==> src/rtl/smg_scan_driver.sv <==
// Multiplexed 7-segment scan driver: one digit per slot on a shared active-low segment bus.
// Latency: outputs registered, one clock behind the slot/digit counters; input snapshot taken once per frame.
// No backpressure; en=0 darks the display and freezes all counters. Optional LZ_BLANK_EN adds leading-zero blanking.
module smg_scan_driver #(
  parameter int DIGITS    = 6,
  parameter int SCAN_DIV  = 33,
  parameter int BLINK_DIV = 16384
) (
  input  logic                  clk,
  input  logic                  rst_n,
  input  logic                  en,
  input  logic [4*DIGITS-1:0]   Number_Data,
  input  logic [DIGITS/2-1:0]   Blink,
  input  logic [DIGITS-1:0]     Dp_Mask,
  output logic [7:0]            Row_Scan_Sig,
  output logic [DIGITS-1:0]     Column_Scan_Sig
);

  localparam int PW = $clog2(SCAN_DIV);
  localparam int IW = $clog2(DIGITS);
  localparam int BW = $clog2(BLINK_DIV);
  localparam logic [PW-1:0] P_LAST = PW'(SCAN_DIV - 1);
  localparam logic [IW-1:0] I_LAST = IW'(DIGITS - 1);
  localparam logic [BW-1:0] B_LAST = BW'(BLINK_DIV - 1);

  logic [PW-1:0]         p;
  logic [IW-1:0]         idx;
  logic [BW-1:0]         bc;
  logic                  blink_ph;
  logic [4*DIGITS-1:0]   sh_num;
  logic [DIGITS/2-1:0]   sh_blink;
  logic [DIGITS-1:0]     sh_dp;

  logic [3:0]            cur_val;
  logic                  cur_dp;
  logic                  cur_blink;
  logic [7:0]            cur_glyph;
  logic [7:0]            row_next;
  logic [DIGITS-1:0]     col_next;

  // Active-low segment pattern for a BCD digit, dp off; non-decimal codes are dark.
  function automatic logic [7:0] glyph(input logic [3:0] v);
    case (v)
      4'd0:    glyph = 8'hC0;
      4'd1:    glyph = 8'hF9;
      4'd2:    glyph = 8'hA4;
      4'd3:    glyph = 8'hB0;
      4'd4:    glyph = 8'h99;
      4'd5:    glyph = 8'h92;
      4'd6:    glyph = 8'h82;
      4'd7:    glyph = 8'hF8;
      4'd8:    glyph = 8'h80;
      4'd9:    glyph = 8'h90;
      default: glyph = 8'hFF;
    endcase
  endfunction

`ifdef LZ_BLANK_EN
  logic [DIGITS-1:0] lz_mask;
  logic              lz_run;
  logic              cur_lz;

  // Mark digits from the top down that are zero up to the first nonzero; digit 0 always shown.
  always_comb begin
    lz_mask = '0;
    lz_run  = 1'b1;
    for (int i = DIGITS - 1; i >= 1; i--) begin
      lz_run     = lz_run && (sh_num[4*i +: 4] == 4'd0);
      lz_mask[i] = lz_run;
    end
  end
`endif

  // Pick the snapshot fields of the digit currently being scanned and build the select pattern.
  always_comb begin
    cur_val   = 4'd0;
    cur_dp    = 1'b0;
    cur_blink = 1'b0;
    col_next  = '1;
`ifdef LZ_BLANK_EN
    cur_lz    = 1'b0;
`endif
    for (int i = 0; i < DIGITS; i++) begin
      if (idx == IW'(i)) begin
        cur_val     = sh_num[4*i +: 4];
        cur_dp      = sh_dp[i];
        cur_blink   = sh_blink[i/2];
        col_next[i] = 1'b0;
`ifdef LZ_BLANK_EN
        cur_lz      = lz_mask[i];
`endif
      end
    end
  end

  // Segment pattern: blank on the first clock of each slot (ghost guard) and during the blink-off phase.
  always_comb begin
    cur_glyph = glyph(cur_val);
    row_next  = 8'hFF;
    if ((p != '0) && !(blink_ph && cur_blink)) begin
      row_next = {~cur_dp, cur_glyph[6:0]};
`ifdef LZ_BLANK_EN
      if (cur_lz) row_next[6:0] = 7'h7F;
`endif
    end
  end

  // Slot/digit/blink counters, frame snapshot and registered outputs; everything holds while en=0.
  always_ff @(posedge clk or negedge rst_n) begin
    if (!rst_n) begin
      p               <= '0;
      idx             <= '0;
      bc              <= '0;
      blink_ph        <= 1'b0;
      sh_num          <= '0;
      sh_blink        <= '0;
      sh_dp           <= '0;
      Row_Scan_Sig    <= 8'hFF;
      Column_Scan_Sig <= '1;
    end else if (en) begin
      if (p == P_LAST) begin
        p   <= '0;
        idx <= (idx == I_LAST) ? '0 : idx + 1'b1;
      end else begin
        p <= p + 1'b1;
      end
      if (bc == B_LAST) begin
        bc       <= '0;
        blink_ph <= ~blink_ph;
      end else begin
        bc <= bc + 1'b1;
      end
      if ((p == '0) && (idx == '0)) begin
        sh_num   <= Number_Data;
        sh_blink <= Blink;
        sh_dp    <= Dp_Mask;
      end
      Row_Scan_Sig    <= row_next;
      Column_Scan_Sig <= col_next;
    end else begin
      Row_Scan_Sig    <= 8'hFF;
      Column_Scan_Sig <= '1;
    end
  end

endmodule

==> config.mk <==
export PLATFORM = ihp-sg13g2
export DESIGN_NAME = smg_scan_driver
export DESIGN_NICKNAME = d
export VERILOG_FILES = /design/src/rtl/smg_scan_driver.sv
export SDC_FILE = /design/constraint.sdc
export NUM_CORES = 1
export LEC_CHECK = 0
export BUFFER_PORTS_ARGS = -buffer_cell sg13g2_buf_2
export CORE_UTILIZATION = 30
export DETAILED_ROUTE_END_ITERATION = 10
export MAX_ROUTING_LAYER = Metal4
export PLACE_DENSITY = 0.58
export SYNTH_ARGS = -nofsm -noshare
export SYNTH_HDL_FRONTEND = slang
export SYNTH_SLANG_ARGS = --single-unit
==> constraint.sdc <==
create_clock -name clk -period 1.8 [get_ports clk]
set_clock_uncertainty 0.2 [all_clocks]
set_input_delay 0.27 -clock clk [delete_from_list [all_inputs] [get_ports clk]]
set_output_delay 0.27 -clock clk [all_outputs]
set_load 0.05 [all_outputs]
==> results of run 1 <==
==> power breakdown <==
part	switching, mW	internal [mW]	total [mW]
Clock	0.539	1.34	1.88
Sequential	0.231	2.95	3.18
Combinational	0.612	0.708	1.32
==> what timing repair did <==
item	in CTS	in global routing
endpoints found under the setup margin	0	1
hold endpoints to repair	34	0
hold buffers	34	0
gates resized for setup	0	1
==> cell usage after synthesis, drive strengths merged <==
library cell  number  share of area (%)
and3               1               0.22
nor2              11                1.4
a22oi              5               0.93
mux4               4                2.6
a21o               2               0.44
or3                1               0.22
or2                2               0.31
inv               19                1.8
and4               1               0.28
a221oi             1               0.25
o21ai              4               0.62
nor3               4               0.62
and2               5               0.78
nand3              9                1.4
dfrbpq            71                 60
buf               13                2.9
nand4              2               0.37
a21oi              7                1.1
nor4               5               0.93
nand2             13                1.6
nor2b              9                1.5
xor2               4                1.0
xnor2             18                4.5
nand2b             6               0.93
mux2              44                 14
==> final timing paths <==
check / end / cells past startpoint / start / slack, ps
worst max-delay path: Row_Scan_Sig[0]$_DFF_PN1_ / 5 / idx[0]$_DFFE_PN0P_ / 160
worst min-delay path: p[3]$_DFFE_PN0P_ / 1 / rst_n / 40
worst max register to register: Row_Scan_Sig[0]$_DFF_PN1_ / 5 / idx[0]$_DFFE_PN0P_ / 160
worst min register to register: bc[6]$_DFFE_PN0P_ / 1 / bc[6]$_DFFE_PN0P_ / 80
max in group asynchronous: sh_num[3]$_DFFE_PN0P_ / 3 / rst_n / 840
min in group clk: bc[6]$_DFFE_PN0P_ / 1 / bc[6]$_DFFE_PN0P_ / 80
==> cell families (layout without fill, tap and decap cells) <==
group / Yosys count / after routing
AND/OR/NAND/NOR: 69 / 69
XOR/XNOR: 22 / 22
buffers and inverters: 32 / 154
AO/OA/AOI/OAI: 19 / 19
flip-flops: 71 / 71
multiplexers: 48 / 48
==> registers in the layout, summed over array words and instances, names as in the netlist <==
register and cells:
Column_Scan_Sig 6, idx 3, Row_Scan_Sig 8, sh_blink 3
blink_ph 1, sh_dp 6, sh_num 24, bc 14
p 6
==> layout make-up <==
type                            instances  share of cell area [%]
Multi-Input combinational cell        158                    27.2
Timing Repair Buffer                  109                    15.8
Clock inverter                          9                   0.638
Inverter                               19                    1.35
Clock buffer                           17                    9.76
Sequential cell                        71                    45.3
==> layer usage <==
metal	up-vias	part of all wire [%]	track usage (%)
Metal1	1183	-	-
Metal2	997	54	11.2
Metal3	6	46	7.79
Metal4	0	0.32	0
Metal5	-	0	-
==> metrics by stage <==
stage                     util [%]  cell area, um2
final                         40.7            7680
after global routing          40.7            7680
after CTS                     40.6            7670
after detailed placement      33.5            6320
after global placement        33.5            6320
after floorplan                  -            5830
==> metrics list, run 1 <==
* Most common library cell in the layout ignoring fill and taps: sg13g2_dfrbpq_1
- The detailed router placed 2186 vias in this run.
- DR vias/cell: 5.71
- In the routed design, unresolved DRC markers number 0.
- Minimum setup slack in the final design: roughly 160 ps
* Highest-count cells in the layout ignoring fill and taps: sg13g2_dfrbpq_1 (71), sg13g2_buf_2 (53), sg13g2_mux2_1 (44)
- From bottom edge to top edge, the die measures around 170 um.
- Sequential cell area: roughly 0.0035 mm2
- Total iterations of the first detailed-routing run: 4
- Combinational family with the most area after synthesis: multiplexers
- After the last flow step, the layout net total stands at around 410.
- The first global-routing pass estimated 15800 um of wire.
- Slew at the pin with the worst max-slew slack: 347 ps
- Summed over all cells, the static leakage comes to roughly 760 nW.
- In this run the power density over the cells is 832 mW/mm2.
- Antenna violations before repair: 0
- Number of ports placed on the die boundary: 50
- CTS buffer count: 17
- Based on the critical path, the design can be clocked at up to just over 600 MHz.
- After detailed routing, the average wire length per cell comes to 25.7 um.
- Setup TNS: 0 ps
- Multi-input gate area in the final layout: 0.00209 mm2
- Average footprint of a synthesized cell: 22.3 um2
* Number of global-route vias before repair: 2472
- Count of cell types in the netlist: 30
- YS warnings: 1
- After clock tree synthesis, the clock-pin slew on the worst setup and hold paths is 30 ps.
- The initial utilization of the core area, before any placement, comes to a little under a third.
* Mapped Nets: 297
* H-tree lvl count: 4
* Clock Sink Count: 71
- Post-Place Setup Slack: 115 ps
* Proportion of layout cells with a drive suffix above 1: 19.8%
* Tot Pwr: 6.39 mW
- The flow inserted 0 tap cells.
- Placer Congestion: a little over 0.6
* Sequential share of the synthesized area: about three fifths
* Summed instance area of the synthesized netlist: 0.00583 mm2
- Latest clock arrival within the worst-skew pair: a little under 300 ps
- Post-synthesis share of cell area spent on xor and xnor gates: between 5 and 6%
- Of the available clock period, the critical path in the final layout requires 91.2%.
* Total Wirelength: 9860 um
* Outcome: finished with violations
- In this run the clock root is driven by a sg13g2_buf_8.
- Chain of cells forming the critical path: mux4_1, a22oi_1, buf_1, nand3_1, a21oi_1
- The number of endpoints with negative hold slack in the final report is 0.
* Final cell count without fillers: approximately 380
- Number of filler instances in the final layout: 1115
- Cell count after synthesis: 261
- Normalized max-slew margin: 86.2%
* Clock tree from TritonCTS: done
- N_diodes: 0
* Final worst hold slack: 35.0 ps
- Total number of placement rows: 36
- For the finished layout, the period the worst path requires is 1640 ps.
* Top fanout value on the critical path: 7
- Once detail routing completed, the nets flagged for antenna violations numbered 0.
* Unrepaired setup endpoints after global routing: false
* Max-capacitance violation count: 0
* Relative area change from synthesis to final layout: 31.7%
- Worst-case vdd ir drop: 7.23 mV
* Arrival time of the worst setup path: 1590 ps
- Metal4 layer wire length in the routed design: 32 um
- Half-perimeter wire length of the detailed placement result: 7220 um
* Grt total ovfl: 0
- The tightest min-delay check is of the primary input to asynchronous set/reset pin type.
- Together, buffers and inverters on the worst path number 1.
- Required time reported for the critical path endpoint: 1750 ps
- Failing checks: max-fanout violations
* Compound-Gate Fraction of Synth Area: about 3.3%
- In this design, the stage delay of the slowest critical-path cell is roughly 320 ps.
- After Yosys synthesis, and, or, nand and nor cells account for approximately a tenth of the synthesized area.
* Critical path start-end classification: register to register
- The synthesized design contains 71 register bits.
* Critical path capture point type: register
* Placed insts: 323
- Initial detailed-routing violation count: 89
- Area of the core region: around 0.019 mm2
* Global Route Usage Sum: approximately 6.5%
- Worst setup SP type: register
* Pin count of the biggest net entering global routing: 17
- The longest clock path from root to sink contains 2 buffers.
- Buffers added to address setup during post-CTS repair amount to 0.
* Crit-path leading delay family: compound AO/OA/AOI/OAI gates
- The routed design uses 4500 um of Metal3 wire.
- The floorplan step set the die width to 174 um.
* Setup violation total in the final timing report: 0
- The largest individual stage delay along the critical path comes from the cell sg13g2_dfrbpq_1.
- Multiplexer fraction of the synthesized cell area: 16.3%
- The die covers 0.0304 mm2.
* Pins over their fanout limit: 1
* Port Buf Inserts: 49
* Routed length on Metal2: 5320 um
- The count of final max-slew check failures is 0.
No activity file was read; power rests on OpenSTA's default activity.
==> inputs of run 2 (changes only) <==
Settings changed: CELL_PAD_IN_SITES_DETAIL_PLACEMENT set to 1, CELL_PAD_IN_SITES_GLOBAL_PLACEMENT set to 2, PLACE_DENSITY 0.58 to 0.73.
==> run 2 against run 1 <==
Against the previous run: non-clock buffer count down 2; the run still ends with max-fanout violations unresolved; sequential share of layout area up 0.13 points; sequential power about the same; global-route usage up 0.16 points; clock power about the same; sequential cell count unchanged; wire length up 2.0%; maximum frequency down 1.1%; utilization down 0.12 points; total power about the same; count of clock-buffer cells in the layout unchanged; final cell count down 0.52%; critical path type is now primary input to register.
==> metrics list, run 2 (synthesis gave the netlist of run 1 again) <==
* Area of the die: 0.0304 mm2 (unchanged)
* Routed Antenna Nets: 0 (unchanged)
- Die boundary height: 174 um (unchanged)
- The total iterations of the first detailed-routing run came to 4 (unchanged).
- The insertion delay of the later-clocked pin in the worst-skew pair came to 290 ps (about the same).
* Setup TNS: 0 ps (unchanged)
- Placed insts: 321 (-0.62%)
* Logic depth of the worst register-to-register path: 6 (+1)
- From synthesis to final layout, the design area changed by 31.3%.
- Setup repair after global routing left no endpoint under its margin.
- The net count reported at finish came to 410 (-0.49%).
- The depth of the CTS H-tree was 4 (unchanged).
* Proportion of layout cells with a drive suffix above 1: 20.2% (+0.37 points)
- Routed length on Metal2: 5510 um (+3.5%)
- The post-route core utilization was 40.6% (-0.12 points).
- In this run the critical register-to-register path is launched from idx[0]$_DFFE_PN0P_.
- The effective utilization at floorplan came to 30.9% (unchanged).
* Grt total ovfl: 0 (unchanged)
- The quantity of gates resized following cts was 0 (unchanged).
* Maximum cell stage delay along the critical path: 350 ps (+30 ps)
- Pin count of the biggest net entering global routing: 17 (unchanged)
* Number of hold-slack violations in the final timing report: 0 (unchanged)
- The number of antenna violations at the first check in global routing was 0 (unchanged).
* Maximum count of clock buffers along a single path: 2 (unchanged)
* Minimum setup slack in the final design: 140 ps (-18.5 ps)
- Normalized max-slew margin: 85.6% (-0.57 points)
- Worst setup SP type: primary input
- Final period util: 92.2% (+1.0 points)
- Area of the core region: 0.0189 mm2 (unchanged)
* Metal4 layer wire length in the routed design: 45 um (+41%)
- The number of global-route vias before repair was 2416 (-2.3%).
* Crit-path leading delay family: simple AND/OR/NAND/NOR gates
- The number of tap cells inserted is 0 (unchanged).
- Slew at the pin with the worst max-slew slack: 361 ps (+14.2 ps)
* Total number of placement rows: 36 (unchanged)
* Root buffer cell: sg13g2_buf_8
- Clock Sink Count: 71 (unchanged)
- The DRC violation count after routing is 0 (unchanged).
- The required time of the critical path is 1770 ps (+20 ps).
* Reg-to-reg critical path endpoint: sh_num[15]$_DFFE_PN0P_
- Cts hold-fix bufs: 34 (unchanged)
* Arrival time of the worst setup path: 1630 ps (+40 ps)
* DR vias/cell: 5.62 (-1.5%)
* Setup violation total in the final timing report: 0 (unchanged)
* Most common library cell in the layout ignoring fill and taps: sg13g2_dfrbpq_1
- Max-capacitance violation count: 0 (unchanged)
- The number of cells on the critical path was 7 (+2).
- Number of flip-flops in the largest register: 24 (unchanged)
- The clock transition at the registers of the reported paths came to 30 ps (about the same).
- The leakage component of the power is 733 nW (-4.0%).
* Capturing element of the worst setup path: blink_ph$_DFFE_PN0P_
- Port Buf Inserts: 49 (unchanged)
- Max Transition Viols Final: 0 (unchanged)
- Biggest register: sh_num
- Final cell count without fillers: 381 (-0.52%)
- The number of DRC markers after the initial detailed-route iteration is 91 (+2.2%).
* Registers with the most flip-flops: sh_num (24), bc (14), Row_Scan_Sig (8)
- The count of antenna diodes in the layout was 0 (unchanged).
- The total number of vias was 2142 (-2.0%).
- Final worst hold slack: 39.4 ps (+4.42 ps)
* First-pass GRT wire length: 16000 um (+0.73%)
* Highest-count cells in the layout ignoring fill and taps: sg13g2_dfrbpq_1 (71), sg13g2_buf_2 (56), sg13g2_mux2_1 (44)
* Failing checks: max-fanout violations
- Min cycle time layout: 1660 ps (+18.5 ps)
- The post-CTS repair timing setup buffer count came to 0 (unchanged).
* Placer Congestion: 0.639 (+5.9%)
- DR WL Metal3: 4500 um (-0.16%)
- Path class of the lowest-slack min-delay path: primary input to asynchronous set/reset pin
- The largest fanout of any net on the critical path was 7 (unchanged).
- Total Wirelength: 10000 um (+2.0%)
- Worst-case vdd ir drop: 10.8 mV (+49%)
* Register-to-Register Setup Slack: 150 ps (about the same)
- The number of buffer and inverter instances along the worst setup path is 2 (+1).
* Pins over their fanout limit: 1 (unchanged)
* Half-perimeter wire length of the detailed placement result: 7410 um (+2.7%)
- Critical path startpoint: en
- Max stage delay cell, worst path: sg13g2_dlygate4sd3_1
* Post-Place Setup Slack: 115 ps (+0.00800 ps)
- Top sig layer: Metal4
- Counting stages on the worst path, the most repeated cell is sg13g2_nand4_1.
- The upper clock frequency limit was 603 MHz (-1.1%).
- Power per standard cell area: 834 mW/mm2 (+0.28%)
- The overall die width was 174 um (unchanged).
- The total routing usage reported by global routing is 6.63% (+0.16 points).
- The worst setup path is captured at a register.
- By startpoint and endpoint, the worst setup path is classified as primary input to register.
- Chain of cells forming the critical path: dlygate4sd3_1, buf_2, and4_2, nand4_1, nor2_2, nand4_1, xnor2_1
- The average wire per cell in the routed design came to 26.4 um (+2.5%).
* CTS buffer count: 17 (unchanged)
- Outcome: finished with violations
* Clock tree from TritonCTS: done
- Number of ports placed on the die boundary: 50 (unchanged)
==> run 2: cell count changes in the layout (fill, tap and decap cells not counted), sizes merged <==
cell and delta:
buf -2
==> run 2: how the worst min path moves through the flow <==
stage / cells past startpoint / slack [ps] / start / end
after detailed placement: 1 / 70 / bc[4]$_DFFE_PN0P_ / bc[4]$_DFFE_PN0P_
final: 1 / 40 / rst_n / sh_dp[0]$_DFFE_PN0P_
after global routing: 1 / 30 / rst_n / sh_dp[0]$_DFFE_PN0P_
after global placement: 1 / 70 / bc[4]$_DFFE_PN0P_ / bc[4]$_DFFE_PN0P_
after CTS: 1 / 40 / rst_n / sh_dp[0]$_DFFE_PN0P_
after floorplan: 1 / 60 / bc[2]$_DFFE_PN0P_ / bc[2]$_DFFE_PN0P_
==> run 2: stage by stage <==
step	area [um2]	power (mW)
after floorplan	5830	4.20
after global placement	6300	4.47
after detailed placement	6300	4.50
after CTS	7650	6.46
after global routing	7650	6.69
final	7650	6.39
==> run 2: power breakdown <==
part | switching [mW] | internal, mW
sequential | 0.219 | 2.95
clock | 0.540 | 1.34
combinational | 0.622 | 0.708
total | 1.38 | 5.00
==> run 2: layout make-up <==
cell class / count / area [um2]
sequential: 71 / 3480
clock inverter: 9 / 49.0
clock buffer: 17 / 749
timing repair buffer: 107 / 1190
fill: 1230 / 11200
multi-input combinational: 158 / 2080
inverter: 19 / 103
==> run 2: routing by layer <==
metal	up-vias	global-route usage [%]
Metal4	0	0
Metal1	1179	-
Metal2	949	11.8
Metal3	14	7.73
Metal5	-	-
==> inputs of run 3 (changes only) <==
Settings changed: CORE_UTILIZATION 30 to 33, CTS_CLUSTER_DIAMETER set to 200, PLACE_DENSITY 0.73 to 0.78.
==> run 3 against run 2 <==
Against the previous run: the run still ends with max-fanout violations unresolved; global-route usage grew 0.66 points; maximum frequency grew 0.86%; setup slack gained 14 ps; critical path depth is the same; via count grew 3.1%; sequential power is essentially flat; wire length grew 1.3%; first-iteration DRC count grew 15%; largest power group unchanged; highest routed layer unchanged.
==> metrics list, run 3 (synthesis gave the netlist of run 1 again) <==
- The run finished, with violations left.
* Failing checks: max-fanout violations
- Maximum count of clock buffers along a single path: 2 (unchanged)
- CTS buffer count: 17 (unchanged)
- WL/cell: 26.2 um (-0.51%)
- Cell internal power dissipation: 4.38 mW (-13%)
- Compared with the post-synthesis result, the final layout area differs by 26.4%.
- Unrepaired setup endpoints after global routing: false
* Max Fclk: 608 MHz (+0.86%)
- The number of cells traversed by the worst register-to-register path is 6 (unchanged).
- Total number of placement rows: 34 (-5.6%)
* Latest clock arrival within the worst-skew pair: 330 ps (+40 ps)
* Antenna violations before repair: 0 (unchanged)
- The delay of the slowest cell on the worst path came to 350 ps (about the same).
- The number of global-route vias before repair came to 2612 (+8.1%).
- Proportion of power drawn by combinational gates: 24.2% (+3.4 points)
* Final cell utilization of the core: 43.3% (+2.7 points)
- First-pass GRT wire length: 16500 um (+3.2%)
- The DRC violation count after routing is 0 (unchanged).
- Placer Congestion: 0.616 (-3.6%)
* Pleak: 625 nW (-15%)
- The post-layout instance area is 0.00737 mm2 (-3.7%).
- Min-delay src: bc[10]$_DFFE_PN0P_
- Initial detailed-routing violation count: 105 (+15%)
* Port Buf Inserts: 49 (unchanged)
- The setup TNS came to 0 ps (unchanged).
- Clock slew at reported path FFs: 30 ps (about the same)
- Min cycle time layout: 1650 ps (-14.1 ps)
- DR vias/cell: 5.69 (+1.3%)
- The count of final max-slew check failures came to 0 (unchanged).
- Final worst hold slack: 79.6 ps (+40.1 ps)
* Global Route Usage Sum: 7.29% (+0.66 points)
* Clock tree from TritonCTS: done
- The number of inserted filler cells in the final layout came to 1108 (-9.9%).
* Gates resized, CTS repair: 0 (unchanged)
- Reg-to-reg critical path endpoint: Row_Scan_Sig[3]$_DFF_PN1_
- The data arrival time at the worst-slack endpoint was 1660 ps (+30 ps).
- The most numerous cell type found on the critical path is sg13g2_nand4_1.
- The library cells used most frequently in the layout, excluding fill and tap cells, are sg13g2_dfrbpq_1 (71), sg13g2_buf_2 (54), sg13g2_mux2_1 (44).
- Number of ports placed on the die boundary: 50 (unchanged)
- The net count reported at finish is 417 (+1.7%).
- Area of the die: 0.0282 mm2 (-7.3%)
- The depth of the CTS H-tree came to 4 (unchanged).
- The height of the die was 168 um (-3.7%).
- The antenna violation net count after detailed routing is 0 (unchanged).
- Registers with the most flip-flops: sh_num (24), bc (14), Row_Scan_Sig (8)
* Pins over their fanout limit: 1 (unchanged)
- Setup violation total in the final timing report: 0 (unchanged)
- Clock Sink Count: 71 (unchanged)
- The total congestion overflow after global routing came to 0 (unchanged).
- The number of tap cells inserted is 0 (unchanged).
- The count of antenna diodes in the layout is 0 (unchanged).
* Normalized max-slew margin: 87.2% (+1.6 points)
- Required time reported for the critical path endpoint: 1820 ps (+50 ps)
* Top fanout value on the critical path: 7 (unchanged)
- The cell area after placement came to 0.00633 mm2 (+0.40%).
- Final cell count without fillers: 388 (+1.8%)
- In this run the worst setup path begins at en.
- The sequential share of power was 56.0% (+6.3 points).
* Path class of the lowest-slack min-delay path: register to register
* Placed insts: 325 (+1.2%)
- The net load switching power is 1.31 mW (-5.2%).
* Die extent in x: 168 um (-3.7%)
- The share of total power consumed by net switching was 23.0% (+1.4 points).
- Slew at the pin with the worst max-slew slack: 322 ps (-39.3 ps)
- Root buffer cell: sg13g2_buf_4
- Share of total power in the clock network: 19.8% (-9.7 points)
- The placed wire-length estimate after detailed placement is 7180 um (-3.1%).
- Pin count of the biggest net entering global routing: 17 (unchanged)
* Worst-case vdd ir drop: 5.96 mV (-45%)
* Startpoint of the most critical register-to-register path: idx[0]$_DFFE_PN0P_
- The total wirelength of the detailed-routed design came to 10200 um (+1.3%).
- Most common library cell in the layout ignoring fill and taps: sg13g2_dfrbpq_1
- Critical path start-end classification: primary input to register
- The number of flip-flops under the largest register name is 24 (unchanged).
* Capturing element of the worst setup path: blink_ph$_DFFE_PN0P_
- The effective utilization at floorplan was 34.2% (+3.4 points).
* Worst setup SP type: primary input
* Area of the core region: 0.0170 mm2 (-9.8%)
- Biggest register: sh_num
- STA classifies the critical path endpoint as a register.
* Power per standard cell area: 772 mW/mm2 (-7.5%)
- The signal on the critical path passes through dlygate4sd3_1, buf_2, and4_2, nand4_1, nor2_2, nand4_1, xnor2_1.
- Final period util: 91.4% (-0.78 points)
- The worst-case register-to-register setup slack came to 160 ps (about the same).
- The reported max-cap violation count was 0 (unchanged).
* Max stage delay cell, worst path: sg13g2_dlygate4sd3_1
- Total iterations of the first detailed-routing run: 4 (unchanged)
* Proportion of layout cells with a drive suffix above 1: 19.6% (-0.62 points)
- The total number of vias is 2209 (+3.1%).
- The number of endpoints with negative hold slack in the final report came to 0 (unchanged).
==> run 3: changes by cell type in the layout (fill, tap and decap cells not counted) <==
cell,delta
sg13g2_buf_1,+7
sg13g2_buf_2,-2
sg13g2_buf_16,-16
sg13g2_buf_4,+1
sg13g2_buf_8,+16
sg13g2_dlygate4sd3_1,+1
==> run 3: cell type report <==
| type | instances | area [um2] | area share, % |
|---|---|---|---|
| sequential | 71 | 3480 | 47.2 |
| clock buffer | 17 | 392 | 5.32 |
| inverter | 19 | 103 | 1.40 |
| timing repair buffer | 114 | 1270 | 17.2 |
| multi-input combinational | 158 | 2080 | 28.2 |
| clock inverter | 9 | 49.0 | 0.665 |
==> run 3: what timing repair did <==
action                                  4_1_cts  5_1_grt
hold endpoints to repair                     41        0
endpoints found under the setup margin        0        2
hold buffers                                 35        0
setup buffers                                 0        2
==> run 3: how the worst min path moves through the flow <==
| stage | to | cells after the start |
|---|---|---|
| global route | bc[3]$_DFFE_PN0P_ | 1 |
| detailed placement | bc[7]$_DFFE_PN0P_ | 1 |
| finish | bc[10]$_DFFE_PN0P_ | 1 |
| global placement | bc[4]$_DFFE_PN0P_ | 1 |
| floorplan | bc[2]$_DFFE_PN0P_ | 1 |
| CTS | bc[10]$_DFFE_PN0P_ | 1 |
==> run 3: critical path: cells and delay by family <==
family	cells	cell delay, ps
XOR/XNOR	1	120
buffers and inverters	2	460
AND/OR/NAND/NOR	4	820
==> run 3: layer usage <==
layer   track usage (%)  vias up  routed length (um)
Metal1                -     1190                   -
Metal4                0        0                  39
Metal5                -        -                   0
Metal3             8.61       14                4710
Metal2             12.8     1005                5440
==> run 3: power groups by stage <==
| stage | Sequential, mW | Combinational, mW | Clock, mW |
|---|---|---|---|
| final | 3.18 | 1.38 | 1.12 |
| after global routing | 3.25 | 1.52 | 1.21 |
| after CTS | 3.20 | 1.35 | 1.15 |
| after detailed placement | 3.22 | 1.28 | 0 |
| after global placement | 3.22 | 1.25 | 0 |
| after floorplan | 3.11 | 1.09 | 0 |
==> run 3: per-stage QoR <==
step | worst slack (ps) | power, mW
CTS | 162 | 5.69
global placement | 212 | 4.47
floorplan | 429 | 4.20
detailed placement | 168 | 4.50
global route | 18.3 | 5.99
finish | 154 | 5.69
